### src/rtl/alu_seq_pkg.sv
// Shared definitions for the ALU-time-shared multiply sequencer:
// the core ALU opcode map and the sequencer state encoding.
package alu_seq_pkg;

  localparam logic [3:0] ALU_AND = 4'b0000;
  localparam logic [3:0] ALU_OR  = 4'b0001;
  localparam logic [3:0] ALU_ADD = 4'b0010;
  localparam logic [3:0] ALU_XOR = 4'b0011;
  localparam logic [3:0] ALU_SUB = 4'b0110;
  localparam logic [3:0] ALU_SLL = 4'b0111;
  localparam logic [3:0] ALU_SRL = 4'b1000;
  localparam logic [3:0] ALU_SRA = 4'b1001;

  typedef enum logic [1:0] {
    IDLE = 2'd0,
    ITER = 2'd1,
    DONE = 2'd2
  } mul_state_t;

endpackage

### src/rtl/alu_mul_sequencer_if.sv
// Bundle of the operand/result handshakes and the shared-ALU request bus.
// The slave side is the sequencer; the master side is everything around it
// (operand producer, result consumer, ALU and its arbiter).
interface alu_mul_sequencer_if #(
  parameter int REG_WIDTH = 32
);

  logic                 in_valid;
  logic                 in_ready;
  logic [REG_WIDTH-1:0] op_a;
  logic [REG_WIDTH-1:0] op_b;
  logic                 mul_hi;
  logic                 out_valid;
  logic                 out_ready;
  logic [REG_WIDTH-1:0] result;
  logic                 busy;
  logic                 alu_req;
  logic                 alu_gnt;
  logic [REG_WIDTH-1:0] alu_in1;
  logic [REG_WIDTH-1:0] alu_in2;
  logic [3:0]           alu_control;
  logic [REG_WIDTH-1:0] alu_result;
  logic                 alu_carry;

  modport master (
    output in_valid, op_a, op_b, mul_hi, out_ready, alu_gnt, alu_result, alu_carry,
    input  in_ready, out_valid, result, busy, alu_req, alu_in1, alu_in2, alu_control
  );

  modport slave (
    input  in_valid, op_a, op_b, mul_hi, out_ready, alu_gnt, alu_result, alu_carry,
    output in_ready, out_valid, result, busy, alu_req, alu_in1, alu_in2, alu_control
  );

endinterface

### src/rtl/alu_mul_sequencer.sv
// Unsigned shift-add multiplier that borrows the core ALU for its adds.
// Each granted cycle adds A (or 0) into the upper partial product and shifts
// {carry, sum, Q} right by one; after REG_WIDTH grants the low or high word
// of the full product is held until the consumer takes it.
module alu_mul_sequencer
  import alu_seq_pkg::*;
#(
  parameter int REG_WIDTH = 32
) (
  input logic               clk,
  input logic               rst_n,
  alu_mul_sequencer_if.slave bus
);

  localparam int CNT_W = $clog2(REG_WIDTH) + 1;
  localparam logic [CNT_W-1:0] LAST_ITER = CNT_W'(REG_WIDTH - 1);

  mul_state_t           state;
  logic [REG_WIDTH-1:0] p_hi;
  logic [REG_WIDTH-1:0] q;
  logic [REG_WIDTH-1:0] a;
  logic [REG_WIDTH-1:0] result_q;
  logic [CNT_W-1:0]     cnt;
  logic                 sel;
  logic                 out_valid_q;

  logic [REG_WIDTH-1:0] p_hi_next;
  logic [REG_WIDTH-1:0] q_next;

  // Shifted partial product formed from the ALU sum and its carry-out
  always_comb begin
    {p_hi_next, q_next} = {bus.alu_carry, bus.alu_result, q[REG_WIDTH-1:1]};
  end

  // Sequencer state, datapath registers and the registered result handshake
  always_ff @(posedge clk or negedge rst_n) begin
    if (!rst_n) begin
      state       <= IDLE;
      p_hi        <= '0;
      q           <= '0;
      a           <= '0;
      cnt         <= '0;
      sel         <= 1'b0;
      result_q    <= '0;
      out_valid_q <= 1'b0;
    end else begin
      case (state)
        IDLE: begin
          if (bus.in_valid) begin
            a     <= bus.op_a;
            q     <= bus.op_b;
            p_hi  <= '0;
            cnt   <= '0;
            sel   <= bus.mul_hi;
            state <= ITER;
          end
        end
        ITER: begin
          if (bus.alu_gnt) begin
            p_hi <= p_hi_next;
            q    <= q_next;
            cnt  <= cnt + CNT_W'(1);
            if (cnt == LAST_ITER) begin
              result_q    <= sel ? p_hi_next : q_next;
              out_valid_q <= 1'b1;
              state       <= DONE;
            end
          end
        end
        DONE: begin
          if (bus.out_ready) begin
            out_valid_q <= 1'b0;
            state       <= IDLE;
          end
        end
        default: state <= IDLE;
      endcase
    end
  end

  // Outputs decoded from state only, so the grant never feeds back into the request
  always_comb begin
    bus.in_ready    = rst_n && (state == IDLE);
    bus.busy        = (state == ITER) || (state == DONE);
    bus.alu_req     = (state == ITER);
    bus.alu_control = (state == ITER) ? ALU_ADD : ALU_AND;
    bus.alu_in1     = (state == ITER) ? p_hi : '0;
    bus.alu_in2     = ((state == ITER) && q[0]) ? a : '0;
    bus.out_valid   = out_valid_q;
    bus.result      = result_q;
  end

endmodule

### src/flat_wrapper.sv
// flat-port wrapper written by rule: the top's interface ports become plain ports
module alu_mul_sequencer_flat import alu_seq_pkg::*;
#(
  parameter int REG_WIDTH = 32
)
  (clk, rst_n, bus_in_valid, bus_op_a, bus_op_b, bus_mul_hi, bus_out_ready, bus_alu_gnt, bus_alu_result, bus_alu_carry, bus_in_ready, bus_out_valid, bus_result, bus_busy, bus_alu_req, bus_alu_in1, bus_alu_in2, bus_alu_control);
  alu_mul_sequencer_if #(.REG_WIDTH(REG_WIDTH)) bus_i ();
  input logic clk;
  input logic rst_n;
  input wire logic [$bits(bus_i.in_valid)-1:0] bus_in_valid;
  input wire logic [$bits(bus_i.op_a)-1:0] bus_op_a;
  input wire logic [$bits(bus_i.op_b)-1:0] bus_op_b;
  input wire logic [$bits(bus_i.mul_hi)-1:0] bus_mul_hi;
  input wire logic [$bits(bus_i.out_ready)-1:0] bus_out_ready;
  input wire logic [$bits(bus_i.alu_gnt)-1:0] bus_alu_gnt;
  input wire logic [$bits(bus_i.alu_result)-1:0] bus_alu_result;
  input wire logic [$bits(bus_i.alu_carry)-1:0] bus_alu_carry;
  output wire logic [$bits(bus_i.in_ready)-1:0] bus_in_ready;
  output wire logic [$bits(bus_i.out_valid)-1:0] bus_out_valid;
  output wire logic [$bits(bus_i.result)-1:0] bus_result;
  output wire logic [$bits(bus_i.busy)-1:0] bus_busy;
  output wire logic [$bits(bus_i.alu_req)-1:0] bus_alu_req;
  output wire logic [$bits(bus_i.alu_in1)-1:0] bus_alu_in1;
  output wire logic [$bits(bus_i.alu_in2)-1:0] bus_alu_in2;
  output wire logic [$bits(bus_i.alu_control)-1:0] bus_alu_control;
  assign bus_i.in_valid = bus_in_valid;
  assign bus_i.op_a = bus_op_a;
  assign bus_i.op_b = bus_op_b;
  assign bus_i.mul_hi = bus_mul_hi;
  assign bus_i.out_ready = bus_out_ready;
  assign bus_i.alu_gnt = bus_alu_gnt;
  assign bus_i.alu_result = bus_alu_result;
  assign bus_i.alu_carry = bus_alu_carry;
  assign bus_in_ready = bus_i.in_ready;
  assign bus_out_valid = bus_i.out_valid;
  assign bus_result = bus_i.result;
  assign bus_busy = bus_i.busy;
  assign bus_alu_req = bus_i.alu_req;
  assign bus_alu_in1 = bus_i.alu_in1;
  assign bus_alu_in2 = bus_i.alu_in2;
  assign bus_alu_control = bus_i.alu_control;
  alu_mul_sequencer #(.REG_WIDTH(REG_WIDTH)) u_core (.clk(clk), .rst_n(rst_n), .bus(bus_i));
endmodule
### config.mk
export PLATFORM = asap7
export DESIGN_NAME = alu_mul_sequencer_flat
export DESIGN_NICKNAME = d
export VERILOG_FILES = /design/src/rtl/alu_seq_pkg.sv /design/src/rtl/alu_mul_sequencer_if.sv /design/src/rtl/alu_mul_sequencer.sv /design/src/flat_wrapper.sv
export SDC_FILE = /design/constraint.sdc
export NUM_CORES = 1
export LEC_CHECK = 0
export BUFFER_PORTS_ARGS = -buffer_cell BUFx4_ASAP7_75t_R
export CAP_MARGIN = 20
export CORE_MARGIN = 0.5
export CORE_UTILIZATION = 54
export CORNER = WC
export DETAILED_ROUTE_END_ITERATION = 10
export GPL_TIMING_DRIVEN = 0
export PLACE_DENSITY = 0.84
export SETUP_SLACK_MARGIN = 2.0
export SYNTH_ARGS = -nofsm -noshare
export SYNTH_HDL_FRONTEND = slang
export SYNTH_SLANG_ARGS = --single-unit
### constraint.sdc
# times in ps, capacitances in fF
create_clock -name clk -period 500 [get_ports clk]
set_input_delay 100 -clock clk [delete_from_list [all_inputs] [get_ports clk]]
set_output_delay 100 -clock clk [all_outputs]
set_load 0.5 [all_outputs]
### asap7_excerpts/config.mk
# Excerpt of asap7/config.mk
# A value set with ?= is a default, which the design's own settings replace.
export DONT_USE_CELLS          = *x1p*_ASAP7* *xp*_ASAP7*
export DONT_USE_CELLS          += SDF* ICG*
export IO_PLACER_H             ?= M4
export IO_PLACER_V             ?= M5
export PLACE_DENSITY ?= 0.60
export MIN_ROUTING_LAYER       ?= M2
export MIN_CLK_ROUTING_LAYER   ?= M4
export MAX_ROUTING_LAYER       ?= M7
### asap7_excerpts/tech.lef
# Excerpt of asap7/lef/asap7_tech_1x_201209.lef
LAYER M2
  TYPE ROUTING ;
  DIRECTION HORIZONTAL ;
  WIDTH 0.018 ;
  PITCH 0.045 0.036 ;
END M2
LAYER M3
  TYPE ROUTING ;
  DIRECTION VERTICAL ;
  PITCH 0.036 ;
  WIDTH 0.018 ;
END M3
LAYER M4
  TYPE ROUTING ;
  DIRECTION HORIZONTAL ;
  PITCH 0.048 ;
  WIDTH 0.024 ;
END M4
LAYER M5
  TYPE ROUTING ;
  DIRECTION VERTICAL ;
  PITCH 0.048 ;
  WIDTH 0.024 ;
END M5
LAYER M6
  TYPE ROUTING ;
  DIRECTION HORIZONTAL ;
  PITCH 0.064 ;
  WIDTH 0.032 ;
END M6
LAYER M7
  TYPE ROUTING ;
  DIRECTION VERTICAL ;
  PITCH 0.064 ;
  WIDTH 0.032 ;
  TYPE ROUTING ;
  DIRECTION VERTICAL ;
END M7
# Excerpt of asap7/lef/asap7sc7p5t_28_R_1x_220121a.lef
SITE asap7sc7p5t
  CLASS CORE ;
  SIZE 0.054 BY 0.270 ;
END asap7sc7p5t
### asap7_excerpts/setRC.tcl
# Excerpt of asap7/setRC.tcl
# Resistance in kohm and capacitance in fF, per um of wire. Final timing uses extracted values instead.
set_layer_rc -layer M2 -resistance 4.62311E-02 -capacitance 1.84542E-01
set_layer_rc -layer M3 -resistance 3.63251E-02 -capacitance 1.53955E-01
set_layer_rc -layer M4 -resistance 2.03083E-02 -capacitance 1.89434E-01
set_layer_rc -layer M5 -resistance 1.93005E-02 -capacitance 1.71593E-01
set_layer_rc -layer M6 -resistance 1.18619E-02 -capacitance 1.76146E-01
set_layer_rc -layer M7 -resistance 1.25311E-02 -capacitance 1.47030E-01
set_wire_rc -signal -resistance 3.23151E-02 -capacitance 1.73323E-01
set_wire_rc -clock -resistance 5.13971E-02 -capacitance 1.44549E-01
### asap7_excerpts/cells.lib
/* An excerpt, not the whole library; the values are those that the flow read. It holds, for a
   selection of cell families, the type with the most total area after synthesis (run 1). It also
   covers part of the worst setup path after layout (run 1). Some of that path's arcs have their
   delay table, with only the index points near the path's slews and loads. The other tables are
   samples, cut to their first index points. Units and nominal conditions, the same in each file,
   are given once. Everything else is left out. */
/* asap7/lib/NLDM/asap7sc7p5t_AO_RVT_SS_nldm_211120.lib.gz */
library (asap7sc7p5t_AO_RVT_SS_nldm_211120) {
  delay_model : table_lookup;
  capacitive_load_unit (1,ff);
  leakage_power_unit : "1pW";
  time_unit : "1ps";
  voltage_unit : "1V";
  input_threshold_pct_fall : 50;
  input_threshold_pct_rise : 50;
  nom_temperature : 100;
  nom_voltage : 0.63;
  output_threshold_pct_fall : 50;
  output_threshold_pct_rise : 50;
  slew_lower_threshold_pct_fall : 10;
  slew_lower_threshold_pct_rise : 10;
  slew_upper_threshold_pct_fall : 90;
  slew_upper_threshold_pct_rise : 90;
  operating_conditions (PVT_0P63V_100C) {
    process : 1;
    temperature : 100;
    voltage : 0.63;
  }
  power_lut_template (power_template_7x7_x1) {
    variable_1 : input_transition_time;
    variable_2 : total_output_net_capacitance;
  }
  cell (AO21x1_ASAP7_75t_R) {
    area : 0.08748;
    leakage_power () {
      value : 1595.57;
    }
    pin (Y) {
      direction : output;
      function : "(A1 * A2) + (B)";
      max_capacitance : 46.08;
      internal_power () {
        related_pin : "B";
        when : "(!A1 * !A2)";
        rise_power (power_template_7x7_x1) {
          index_1 ("5, 10, 20");
          index_2 ("0.72, 1.44");
          values ( \
            "0.0825674, 0.085276", \
            "0.0801757, 0.0829891", \
            "0.0757783, 0.0782676" \
          );
        }
      }
    }
    pin (A1) {
      direction : input;
      capacitance : 0.514506;
      rise_capacitance : 0.514506;
      fall_capacitance : 0.50706;
    }
    pin (A2) {
      direction : input;
      capacitance : 0.528252;
      rise_capacitance : 0.528014;
      fall_capacitance : 0.528252;
    }
    pin (B) {
      direction : input;
      capacitance : 0.529141;
      rise_capacitance : 0.525341;
      fall_capacitance : 0.529141;
    }
  }
}
/* asap7/lib/NLDM/asap7sc7p5t_INVBUF_RVT_SS_nldm_220122.lib.gz */
library (asap7sc7p5t_INVBUF_RVT_SS_nldm_211120) {
  lu_table_template (delay_template_7x7_x1) {
    variable_1 : input_net_transition;
    variable_2 : total_output_net_capacitance;
  }
  cell (BUFx12f_ASAP7_75t_R) {
    area : 0.26244;
    pin (Y) {
      direction : output;
      function : "A";
      max_capacitance : 368.64;
      timing () {
        related_pin : "A";
        timing_sense : positive_unate;
        timing_type : combinational;
        cell_fall (delay_template_7x7_x1) {
          index_1 ("20, 40");
          index_2 ("5.76, 11.52, 23.04");
          values ( \
            "29.0593, 32.5401, 38.3437", \
            "35.9052, 39.4659, 45.3064" \
          );
        }
      }
    }
    pin (A) {
      direction : input;
      capacitance : 2.17579;
      rise_capacitance : 2.17579;
      fall_capacitance : 2.17482;
    }
  }
  cell (BUFx2_ASAP7_75t_R) {
    area : 0.0729;
    leakage_power () {
      value : 1885.9;
    }
    pin (Y) {
      direction : output;
      function : "A";
      max_capacitance : 92.16;
    }
    pin (A) {
      direction : input;
      capacitance : 0.5065;
      rise_capacitance : 0.5065;
      fall_capacitance : 0.506375;
    }
  }
}
/* asap7/lib/NLDM/asap7sc7p5t_SEQ_RVT_SS_nldm_220123.lib */
library (asap7sc7p5t_SEQ_RVT_SS_nldm_220123) {
  lu_table_template (delay_template_7x7) {
    variable_1 : input_net_transition;
    variable_2 : total_output_net_capacitance;
  }
  power_lut_template (passive_power_template_7x1) {
    variable_1 : input_transition_time;
  }
  cell (DFFASRHQNx1_ASAP7_75t_R) {
    area : 0.37908;
    leakage_power () {
      value : 4004.39;
    }
    pin (QN) {
      direction : output;
      function : "IQN";
      max_capacitance : 46.08;
      timing () {
        related_pin : "CLK";
        timing_sense : non_unate;
        timing_type : rising_edge;
        cell_fall (delay_template_7x7) {
          index_1 ("10, 20, 40, 80");
          index_2 ("1.44, 2.88");
          values ( \
            "91.5516, 105.75", \
            "95.2297, 109.433", \
            "102.134, 116.347", \
            "113.186, 127.4" \
          );
        }
      }
    }
    pin (CLK) {
      direction : input;
      capacitance : 0.433982;
      rise_capacitance : 0.433982;
      fall_capacitance : 0.433396;
      internal_power () {
        when : "(!D * !RESETN * !SETN * !QN)";
        rise_power (passive_power_template_7x1) {
          index_1 ("5, 10");
          values ( \
            "0.212268, 0.210696" \
          );
        }
      }
    }
    pin (D) {
      direction : input;
      capacitance : 0.527811;
      rise_capacitance : 0.527811;
      fall_capacitance : 0.521693;
    }
    pin (RESETN) {
      direction : input;
      capacitance : 0.704025;
      rise_capacitance : 0.704025;
      fall_capacitance : 0.701066;
    }
    pin (SETN) {
      direction : input;
      capacitance : 1.02641;
      rise_capacitance : 1.02641;
      fall_capacitance : 1.0259;
    }
    ff (IQN,IQNN) {
      clear : "!SETN";
      clocked_on : "CLK";
      next_state : "!D";
      preset : "!RESETN";
    }
  }
}
/* asap7/lib/NLDM/asap7sc7p5t_SIMPLE_RVT_SS_nldm_211120.lib.gz */
library (asap7sc7p5t_SIMPLE_RVT_SS_nldm_211120) {
  lu_table_template (delay_template_7x7_x1) {
    variable_1 : input_net_transition;
    variable_2 : total_output_net_capacitance;
  }
  cell (NOR2x1_ASAP7_75t_R) {
    area : 0.08748;
    leakage_power () {
      value : 1352.53;
    }
    pin (Y) {
      direction : output;
      function : "(!A * !B)";
      max_capacitance : 46.08;
    }
    pin (A) {
      direction : input;
      capacitance : 0.940205;
      rise_capacitance : 0.913092;
      fall_capacitance : 0.940205;
    }
    pin (B) {
      direction : input;
      capacitance : 0.955654;
      rise_capacitance : 0.955654;
      fall_capacitance : 0.953931;
    }
  }
  cell (NOR2x2_ASAP7_75t_R) {
    area : 0.1458;
    pin (Y) {
      direction : output;
      function : "(!A * !B)";
      max_capacitance : 92.16;
      timing () {
        related_pin : "B";
        timing_sense : negative_unate;
        timing_type : combinational;
        cell_rise (delay_template_7x7_x1) {
          index_1 ("10, 20, 40");
          index_2 ("1.44, 2.88, 5.76");
          values ( \
            "13.7736, 18.5848, 27.926", \
            "16.6781, 21.4803, 30.8185", \
            "20.7427, 27.0768, 37.1449" \
          );
        }
      }
    }
    pin (A) {
      direction : input;
      capacitance : 1.81013;
      rise_capacitance : 1.75854;
      fall_capacitance : 1.81013;
    }
    pin (B) {
      direction : input;
      capacitance : 1.92722;
      rise_capacitance : 1.92722;
      fall_capacitance : 1.9247;
    }
  }
  cell (OR3x1_ASAP7_75t_R) {
    area : 0.08748;
    pin (Y) {
      direction : output;
      function : "(A) + (B) + (C)";
      max_capacitance : 46.08;
      timing () {
        related_pin : "A";
        timing_sense : positive_unate;
        timing_type : combinational;
        cell_fall (delay_template_7x7_x1) {
          index_1 ("10, 20, 40");
          index_2 ("0.72, 1.44, 2.88");
          values ( \
            "41.0128, 46.5391, 55.5728", \
            "43.2267, 48.7517, 57.772", \
            "48.7704, 54.2611, 63.2867" \
          );
        }
      }
    }
    pin (A) {
      direction : input;
      capacitance : 0.549179;
      rise_capacitance : 0.549179;
      fall_capacitance : 0.548439;
    }
    pin (B) {
      direction : input;
      capacitance : 0.510903;
      rise_capacitance : 0.504309;
      fall_capacitance : 0.510903;
    }
    pin (C) {
      direction : input;
      capacitance : 0.511424;
      rise_capacitance : 0.50249;
      fall_capacitance : 0.511424;
    }
  }
}
The excerpt's cells in the synthesized netlist (run 1)
{"cell": "DFFASRHQNx1", "count": 138, "area_um2": 52.313}
{"cell": "AO21x1", "count": 99, "area_um2": 8.661}
{"cell": "BUFx2", "count": 90, "area_um2": 6.561}
{"cell": "NOR2x1", "count": 67, "area_um2": 5.861}
{"cell": "OR3x1", "count": 4, "area_um2": 0.350}
{"cell": "types not in the excerpt (21)", "count": 325, "area_um2": 27.177}
{"cell": "total", "count": 723, "area_um2": 100.923}

Cell delays on the worst setup path of the routed design (run 1)
Loads are pin plus wire capacitance. Wire resistance can move a delay away from a plain table lookup.
{"block": "layout_launch", "path_kind": "reg-to-output", "launch_clock_arrival_ps": 122.5}
{"cell": "DFFASRHQNx1", "arc": "CLK to QN", "edge_in_out": "rise to fall", "input_wire_delay_ps": 0.0, "input_slew_ps": 21.3, "load_fF": 1.85, "cell_delay_ps": 99.7, "t_out_ps": 222.2}
{"cell": "BUFx6f", "arc": "A to Y", "edge_in_out": "fall to fall", "input_wire_delay_ps": 0.1, "input_slew_ps": 49.8, "load_fF": 2.88, "cell_delay_ps": 38.1, "t_out_ps": 260.5}
{"cell": "OR3x1", "arc": "A to Y", "edge_in_out": "fall to fall", "input_wire_delay_ps": 0.4, "input_slew_ps": 13.5, "load_fF": 1.37, "cell_delay_ps": 46.7, "t_out_ps": 307.6}
{"cell": "BUFx6f", "arc": "A to Y", "edge_in_out": "fall to fall", "input_wire_delay_ps": 0.1, "input_slew_ps": 25.7, "load_fF": 16.69, "cell_delay_ps": 42.7, "t_out_ps": 350.4}
{"cell": "BUFx12f", "arc": "A to Y", "edge_in_out": "fall to fall", "input_wire_delay_ps": 3.3, "input_slew_ps": 39.4, "load_fF": 10.84, "cell_delay_ps": 37.7, "t_out_ps": 391.4}
{"cell": "NOR2x2", "arc": "B to Y", "edge_in_out": "fall to rise", "input_wire_delay_ps": 2.3, "input_slew_ps": 20.8, "load_fF": 1.47, "cell_delay_ps": 16.9, "t_out_ps": 410.6}
{"cell": "BUFx6f", "arc": "A to Y", "edge_in_out": "rise to rise", "input_wire_delay_ps": 0.2, "input_slew_ps": 26.1, "load_fF": 0.76, "cell_delay_ps": 25.3, "t_out_ps": 436.1}
{"block": "layout_capture", "arrival_time_ps": 436.2, "required_time_ps": 400.0, "path_slack_ps": -36.2}

==> results of run 1 <==
==> per-layer routing <==
metal  track usage, %  wire (um)
M2              31.83        734
M3              29.52       1304
M4              4.600        412
M5              4.861        128
M6                  0          0
M7                  0          0
==> worst max-delay path: stages, from the launching register on <==
cell and delay [ps]:
DFFASRHQNx1 100, BUFx6f 38, OR3x1 47, BUFx6f 43, BUFx12f 38, NOR2x2 17
BUFx6f 25
==> area by class of cell <==
class / instances / share of cell area [%]
clock buffer: 27 / 3.386
sequential: 138 / 35.94
multi-input combinational: 389 / 26.89
clock inverter: 4 / 0.2104
tap: 100 / 2.003
tie: 141 / 4.237
timing repair buffer: 234 / 18.08
timing repair inverter: 1 / 0.06010
inverter: 101 / 3.115
buffer: 92 / 6.080
==> registers in the layout, indices dropped and copies added, names as in the netlist <==
name / cells
u_core.q: 32
u_core.cnt: 6
u_core.p_hi: 32
u_core.a: 32
u_core.sel: 1
u_core.bus.result: 32
u_core.state: 2
u_core.bus.out_valid: 1
==> through the flow <==
stage | setup TNS (ps) | power, mW | instances | cell area [um2]
final | -1765 | 1.389 | 1227 | 145.6
after global routing | -2557 | 1.428 | 1227 | 145.6
after CTS | -1600 | 1.346 | 1208 | 142.0
after detailed placement | -61.75 | 1.022 | 1167 | 131.4
after global placement | -113.3 | 1.013 | 1165 | 130.6
after floorplan | 0 | 0.8328 | 862 | 107.0
==> path summary, 6_finish.rpt <==
kind	to	slack, ps
min in group clk	u_core.state[1]	15
max reg2reg	u_core.bus.result[16]	7
min	u_core.a[16]	9
max	bus_alu_in2[14]	-36
min reg2reg	u_core.bus.result[18]	103
max in group asynchronous	u_core.q[22]	338
==> cells in the mapped netlist <==
master       number  area share (%)
AND2x2           35             3.0
AND3x1           36             3.1
AO21x1           99             8.6
AO221x1           1            0.14
AO31x2            1            0.23
AO32x1           64             7.4
AOI211x1          1            0.17
BUFx2            90             6.5
BUFx3             3            0.26
BUFx6f            1            0.14
DFFASRHQNx1     138              52
INVx1           101             4.4
NAND2x1          34             2.9
NAND3x1           1            0.16
NOR2x1           67             5.8
OA211x2           1            0.12
OA21x2           34             3.4
OA31x2            1            0.22
OAI21x1           3            0.35
OR2x2             1           0.087
OR3x1             4            0.35
OR4x1             1            0.10
OR5x1             2            0.23
TIEHIx1           1           0.043
TIELOx1           1           0.043
XOR2x2            2            0.32
==> what timing repair did <==
item / CTS / global route
hold buffers: 1 / 0
resized for setup: 135 / 42
hold endpoints to repair: 51 / 0
pin swaps: 2 / 3
setup endpoints to repair: 69 / 83
setup buffers: 8 / 12
gates cloned: 3 / 7
==> power breakdown <==
| part | internal (mW) | total, mW | leakage, nW | switching, mW |
|---|---|---|---|---|
| combinational | 0.396 | 0.668 | 1340 | 0.271 |
| sequential | 0.393 | 0.464 | 339 | 0.0705 |
| clock | 0.159 | 0.257 | 104 | 0.0974 |
| total | 0.948 | 1.39 | 1790 | 0.439 |
==> cell families after synthesis <==
group	after synthesis	synth area share (%)
DFF	138	51.83
xor gates and xnor gates	2	0.3178
other	2	0.08668
and+or+nand+nor	181	15.83
AOI/OAI and AO/OA	205	20.64
buffers and inverters	195	11.28
==> results.tsv, run 1 <==
stage	metric	value	unit
finish	Filler cells	787	
routing	Vias	8446	
finish	final-stage net count	1218	
timing	hold_ws	8.551	ps
placed_design	HPWL Detailed	1774	um
timing	clock skew	7.309	ps
die	initial core utilization	54.94	%
clocking	Worst-path clk slew	22	ps
critical_path	Crit. End Element	primary output	
logic_synthesis	sequential-to-total area share from yosys stat	51.83	%
routing	antenna-violating nets left	0	
logic_synthesis	Yosys reg bits	138	
routing	1st-pass router iterations	4	
logic_synthesis	Avg Synthesized Cell Area	0.1396	um2
timing	crit share post-route	107.2	%
power	Pleak	1787	nW
critical_path	startpoint types	flop	
finish	# diodes	0	
grt	largest net degree at the start of global routing	58	
grt	vias in the first global route	7668	
min_path	Hold Crit Class	in2async	
logic_synthesis	Synth cell types	26	
timing	Period minus WS final	536.2	ps
clocking	TritonCTS clock tree	built	
grt	first-pass GRT wire length	3867	um
timing	Slew @ Worst Pin	152.4	ps
power	Peak supply drop	0.003436	V
critical_path	Required @ worst endpoint	400	ps
clocking	Max Root-Sink Buffers	2	
timing	Peak Freq	1865	MHz
clocking	later-pin clock latency in the skew report	124	ps
power	Cell Pwr Density	9541	mW/mm2
routing	Residual DRC	0	
timing	Fin. Hold Viols	0	
clocking	CTS sink cnt	138	
die	DIE HEIGHT	14.67	um
timing	RSZ-0062 raised after global routing	yes	
clocking	Root Driver	BUFx4	
logic_synthesis	yosys warns	1	
clocking	htree depth	4	
die	Top Ports	207	
finish	Multi-input gate area	39.13	um2
timing	setup slack after layout	-36.15	ps
routing	drt wl/cell	2.103	um
critical_path	Worst R2R Start	u_core.cnt[1]	
logic_synthesis	Syn Inst Count	723	
critical_path	crit-path max FO	8	
die	Rows	50	
critical_path	Worst Path Arrival	436	ps
die	Die Width	14.67	um
critical_path	crit path from	u_core.state[0]	
clocking	Num CTS Buffers	17	
finish	Synth-to-Final Area Change	44.22	%
finish	utilization after layout	79.23	%
timing	Slew Viols, Final	0	
status	run status	finished, violations left	
finish	Sequential Area	52.31	um2
routing	First DRT Iteration DRCs	223	
die	core area	183.7	um2
flow_run	maxcap violations	0	
finish	share of cells above drive strength 1	41.35	%
die	die area	215.2	um2
grt	GR Overflow Total	0	
placed_design	worst slack at placement	-41.49	ps
timing	final setup fails	65	
logic_synthesis	Mapped Area	100.9	um2
placed_design	Final GP Congestion	0.5683	
finish	most common cell after layout, fill and taps aside	BUFx4	
finish	commonest cells after routing, fill and taps aside	BUFx4, DFFASRHQNx1, TIEHIx1	
placed_design	I/O Buffers	203	
timing	relative slew slack	52.39	%
status	failing checks	setup timing	
routing	wirelength, routed	2580	um
routing	vias per cell	6.883	
grt	Total GRT Usage	14.40	%
critical_path	Setup Crit Path Kind	reg2out	
critical_path	reg2reg path depth	6	
Note: power is estimated with default switching activity, not from simulation.
==> run 2: changes to the inputs <==
- CORE_UTILIZATION: 54 -> 50
- CTS_BUF_LIST: unset -> BUFx8_ASAP7_75t_R
- PLACE_DENSITY: 0.84 -> 0.79
- clock period: 500 -> 600 ps (I/O delays scaled with it)
==> run 2 against run 1 <==
  * Largest power group unchanged
  * Die area is 7.5% higher
  * Cell count is 2.0% lower
  * Critical path depth stayed put
  * Sequential cell count stayed put
  * Setup slack better by 54 ps
  * Via count is 5.5% lower
  * The run now ends clean
  * Largest cell class unchanged
==> results.tsv, run 2 (synthesized netlist as in run 1, its figures left out) <==
stage	metric	value	unit	change
status	run status	completed		
critical_path	startpoint types	flop		
timing	Slew Viols, Final	0		unchanged
timing	crit share post-route	97.03	%	
critical_path	R2R Setup Slk	113	ps	+106 ps
critical_path	crit-path max FO	10		+2
finish	Synth-to-Final Area Change	34.73	%	
finish	commonest cells after routing, fill and taps aside	BUFx4, DFFASRHQNx1, TIEHIx1		
grt	largest net degree at the start of global routing	54		-6.9%
routing	vias per cell	6.638		-3.6%
critical_path	reg2reg path depth	6		unchanged
grt	Total GRT Usage	12.31	%	-2.1 points
routing	First DRT Iteration DRCs	176		-21%
critical_path	Setup Crit Path Kind	reg2out		
die	DIE HEIGHT	15.21	um	+3.7%
power	Pleak	1506	nW	-16%
placed_design	Final GP Congestion	0.5722		+0.69%
timing	Period minus WS final	582.2	ps	
grt	GR Overflow Total	0		unchanged
timing	hold_ws	28.51	ps	+19.96 ps
timing	Slew @ Worst Pin	113.5	ps	-38.85 ps
routing	1st-pass router iterations	4		unchanged
grt	first-pass GRT wire length	3562	um	-7.9%
critical_path	Worst Path Arrival	462	ps	+26 ps
timing	final setup fails	0		-100%
clocking	htree depth	4		unchanged
clocking	Worst-path clk slew	23	ps	about the same
clocking	later-pin clock latency in the skew report	92	ps	-32 ps
timing	RSZ-0062 raised after global routing	no		
flow_run	maxcap violations	0		unchanged
clocking	Max Root-Sink Buffers	2		unchanged
critical_path	critical path's most frequent cell	BUFx2		
power	Peak supply drop	0.002606	V	-24%
critical_path	largest delay contributor family on the critical path	buffers and inverters		
die	Die Width	15.21	um	+3.7%
die	die area	231.3	um2	+7.5%
placed_design	placed cell count	1171		+0.34%
critical_path	Worst R2R Start	u_core.cnt[0]		
die	Rows	52		+4.0%
power	Cell Pwr Density	7514	mW/mm2	-21%
die	initial core utilization	50.81	%	-4.1 points
placed_design	I/O Buffers	203		unchanged
die	Top Ports	207		unchanged
finish	share of cells above drive strength 1	36.89	%	-4.5 points
clocking	CTS sink cnt	138		unchanged
critical_path	RR Endpoint	u_core.bus.result[15]		
critical_path	CP max stage cell	DFFASRHQNx1		
finish	# diodes	0		unchanged
critical_path	worst-path cell chain	BUFx3, OR3x1, BUFx2, BUFx2, NOR2x1, BUFx4		
critical_path	Max stage delay on crit path	101	ps	about the same
clocking	Num CTS Buffers	17		unchanged
clocking	TritonCTS clock tree	built		
critical_path	Crit. End Element	primary output		
routing	Residual DRC	0		unchanged
power	Pwr Total	1.022	mW	-26%
timing	relative slew slack	64.53	%	+12 points
finish	final-stage net count	1189		-2.4%
finish	Filler cells	1058		+34%
routing	wirelength, routed	2332	um	-9.6%
grt	vias in the first global route	7269		-5.2%
timing	Fin. Hold Viols	0		unchanged
timing	clock skew	7.670	ps	+0.3604 ps
routing	Vias	7979		-5.5%
placed_design	HPWL Detailed	1777	um	+0.18%
timing	Peak Freq	1718	MHz	
finish	most common cell after layout, fill and taps aside	BUFx4		
min_path	Hold Crit Class	in2async		
die	core area	198.6	um2	+8.1%
critical_path	Buf/Inv on CP	4		unchanged
critical_path	Required @ worst endpoint	480	ps	+80 ps
clocking	Root Driver	BUFx8		
routing	antenna-violating nets left	0		unchanged
finish	post-route insts no fill	1202		-2.0%
routing	drt wl/cell	1.940	um	-7.7%
run 2: changes by cell type in the layout (fill, tap and decap cells not counted), moves of 10 or more:
cell	previous run	this run
NOR2x1	39	67
BUFx10	20	0
BUFx12f	14	0
BUFx4	169	202
BUFx4f	10	0
BUFx6f	37	2
NOR2x2	28	0
BUFx8	3	19
run 2: worst register-to-register path: cells and delay by family, from the launching register on:
| family | cells | stage delay (ps) |
|---|---|---|
| buf+inv | 2 | 101 |
| simple gates | 3 | 206 |
| compound gates | 1 | 34 |
| flops | 1 | 117 |
run 2: area by class of cell:
cell class / instances / area, um2 / area share, %
flip-flops and latches: 138 / 52.31 / 38.47
clock inverters: 12 / 0.9331 / 0.6863
well taps: 104 / 3.033 / 2.230
multi-input cells: 388 / 37.14 / 27.31
tie cells: 141 / 6.167 / 4.536
plain buffers: 93 / 6.911 / 5.083
clock buffers: 19 / 3.324 / 2.445
repair buffers: 206 / 21.71 / 15.97
inverters: 101 / 4.447 / 3.270
run 2: through the flow:
step	instance area, um2	setup TNS [ps]	util [%]	setup slack, ps
finish	136.0	0	68.45	17.80
global route	136.0	0	68.45	4.549
CTS	135.9	0	68.41	9.030
detailed placement	131.7	0	66.29	43.29
global placement	130.8	-9.219	65.83	-9.219
floorplan	107.0	0	-	128.1
run 2: what timing repair did:
action                                  CTS  global route
resized for setup                         2             1
setup buffers                             0             1
hold buffers                              0             0
endpoints found under the setup margin   29            31
hold endpoints to repair                  0             0
run 2: worst max path at each step:
stage | start | to | cells past startpoint
after floorplan | u_core.state[0] | bus_alu_control[1] | 6
after global placement | rst_n | bus_in_ready | 3
after detailed placement | u_core.state[0] | bus_alu_control[1] | 7
after CTS | u_core.state[0] | bus_alu_control[1] | 6
after global routing | u_core.state[0] | bus_alu_in2[29] | 6
final | u_core.state[0] | bus_alu_in2[2] | 6
run 2: layer usage:
layer,vias up,GRT usage (%),wire length (um)
M7,-,0,0
M6,0,0,0
M5,0,4.836,132
M4,155,3.990,304
M3,691,24.81,1149
M2,4178,27.17,746
M1,2955,-,-
run 2: power breakdown:
group	switching (mW)	internal (mW)	leakage [nW]
logic	0.193	0.276	1090
registers	0.0509	0.327	339
clock network	0.0826	0.0903	76.9
total	0.327	0.693	1510
==> run 3: changes to the inputs <==
- BUFFER_PORTS_ARGS: -buffer_cell BUFx4_ASAP7_75t_R -> unset
- DONT_BUFFER_PORTS: unset -> 1
- PLACE_DENSITY: 0.79 -> 0.7
==> run 3 against run 2 <==
  * Setup slack better by 3.5 ps
  * Via count down 10%
  * Sequential cell count unchanged
  * Combinational power down 22%
  * Global-route usage down 0.061 points
  * Final area down 16%
  * Clock-buffer cell count down 2
  * Wire length up 0.21%
  * Cell count down 17%
  * Sequential power about the same
  * Largest cell class unchanged
==> results.tsv, run 3 (synthesized netlist as in run 1, its figures left out) <==
stage	metric	value	unit	change
critical_path	startpoint types	flop		
grt	first-pass GRT wire length	3473	um	-2.5%
critical_path	crit-path max FO	11		+1
routing	Vias	7180		-10%
finish	# diodes	0		unchanged
power	Peak supply drop	0.002184	V	-16%
die	DIE HEIGHT	15.21	um	unchanged
timing	Peak Freq	1728	MHz	+0.61%
critical_path	Setup Crit Path Kind	reg2out		
critical_path	reg2reg path depth	6		unchanged
flow_run	maxcap violations	0		unchanged
power	Sw Pwr	0.3132	mW	-4.2%
finish	final-stage net count	988		-17%
grt	vias in the first global route	6421		-12%
clocking	htree depth	4		unchanged
grt	GR Overflow Total	0		unchanged
die	core area	198.6	um2	unchanged
status	run status	completed		
timing	final setup fails	0		unchanged
clocking	later-pin clock latency in the skew report	90	ps	-2 ps
routing	Residual DRC	0		unchanged
routing	First DRT Iteration DRCs	227		+29%
clocking	TritonCTS clock tree	built		
clocking	Root Driver	BUFx8		
placed_design	Placed Area	110.0	um2	-16%
power	clock network power share	18.6	%	+1.7 points
min_path	Hold Crit Class	in2async		
power	Cell Pwr Density	7963	mW/mm2	+6.0%
timing	relative slew slack	48.34	%	-16 points
grt	Total GRT Usage	12.25	%	-0.061 points
placed_design	Final GP Congestion	0.5923		+3.5%
finish	post-route design area	114.7	um2	-16%
timing	crit share post-route	96.44	%	-0.59 points
critical_path	Required @ worst endpoint	480	ps	about the same
timing	Slew Viols, Final	0		unchanged
routing	drt wl/cell	2.332	um	+20%
clocking	CTS sink cnt	138		unchanged
placed_design	placed cell count	966		-18%
power	power share of the combinational group	39.9	%	-6.1 points
timing	clock skew	5.623	ps	-2.047 ps
finish	post-route insts no fill	1002		-17%
placed_design	I/O Buffers	0		-100%
clocking	Num CTS Buffers	17		unchanged
routing	antenna-violating nets left	0		unchanged
die	die area	231.3	um2	unchanged
routing	wirelength, routed	2337	um	+0.21%
clocking	Post-CTS Setup Bufs	0		unchanged
timing	setup_tns	0	ps	unchanged
grt	largest net degree at the start of global routing	72		+33%
finish	Synth-to-Final Area Change	13.68	%	
placed_design	HPWL Detailed	1668	um	-6.1%
die	Rows	52		unchanged
critical_path	Crit. End Element	primary output		
clocking	Max Root-Sink Buffers	2		unchanged
die	initial core utilization	50.81	%	unchanged
routing	vias per cell	7.166		+7.9%
timing	Slew @ Worst Pin	165.3	ps	+51.79 ps
die	Top Ports	207		unchanged
power	Pleak	1057	nW	-30%
timing	hold_ws	7.210	ps	-21.30 ps
power	Pwr Total	0.9136	mW	-11%
routing	1st-pass router iterations	4		unchanged
clocking	Worst-path clk slew	24	ps	about the same
finish	share of cells above drive strength 1	22.83	%	-14 points
critical_path	Worst Path Arrival	459	ps	-4 ps
die	Die Width	15.21	um	unchanged
timing	Fin. Hold Viols	0		unchanged
timing	RSZ-0062 raised after global routing	no		
finish	commonest cells after routing, fill and taps aside	DFFASRHQNx1, TIEHIx1, INVx1		
timing	Period minus WS final	578.7	ps	-3.541 ps
power	sequential power share	41.5	%	+4.5 points
power	internal power	0.5994	mW	-14%
power	Sw Ratio	34.28	%	+2.3 points
-- run 3: cell types whose count changed in the layout (fill, tap and decap cells not counted), sizes merged --
cell  change
BUF     -203
INV       +3
-- run 3: power by group through the flow --
| stage | clock network [mW] | registers (mW) | logic (mW) |
|---|---|---|---|
| 5_1_grt | 0.179 | 0.383 | 0.384 |
| 3_3_place_gp | 0 | 0.382 | 0.358 |
| 2_1_floorplan | 0 | 0.377 | 0.318 |
| 4_1_cts | 0.172 | 0.379 | 0.364 |
| 6_report | 0.170 | 0.379 | 0.365 |
| 3_5_place_dp | 0 | 0.383 | 0.360 |
-- run 3: per-layer routing --
| metal | track usage (%) | wire [um] | up-vias |
|---|---|---|---|
| M5 | 5.817 | 179 | 4 |
| M7 | 0 | 0 | - |
| M3 | 21.58 | 1030 | 562 |
| M2 | 29.28 | 800 | 3891 |
| M4 | 4.764 | 327 | 169 |
| M6 | 0 | 0 | 0 |
| M1 | - | - | 2554 |
-- run 3: critical path, stage by stage (launching register included) --
cell	delay [ps]
DFFASRHQNx1	100
BUFx3	54
INVx3	34
AND2x2	39
BUFx2	49
BUFx4f	51
BUFx2	37
-- run 3: layout make-up --
| type | count | area, um2 |
|---|---|---|
| plain buffers | 94 | 7.013 |
| fillers | 1146 | 83.91 |
| repair buffers | 4 | 0.3937 |
| tie cells | 141 | 6.167 |
| well taps | 104 | 3.033 |
| clock buffers | 17 | 2.974 |
| multi-input cells | 388 | 37.14 |
| flip-flops and latches | 138 | 52.31 |
| clock inverters | 15 | 1.254 |
| inverters | 101 | 4.447 |
-- run 3: path summary, 6_finish.rpt --
path	startpoint	endpoint	slack (ps)
setup / recovery	u_core.state[0]	bus_alu_control[1]	21
hold / removal	rst_n	u_core.state[1]	7
setup reg to reg	u_core.cnt[0]	u_core.bus.result[20]	97
hold reg to reg	u_core.bus.result[0]	u_core.bus.result[0]	103
max in group asynchronous	rst_n	u_core.p_hi[27]	497
min in group clk	bus_op_a[22]	u_core.a[22]	32
-- run 3: timing repair --
action                     CTS  global route
setup endpoints to repair    2             1
hold buffers                 2             2
hold endpoints to repair    71             2
-- run 3: per-stage QoR --
stage | worst slack [ps] | util, %
finish | 21.34 | 57.76
global route | 4.849 | 57.76
CTS | 4.246 | 57.66
detailed placement | 55.16 | 55.39
global placement | 55.68 | 55.39
floorplan | 128.1 | -
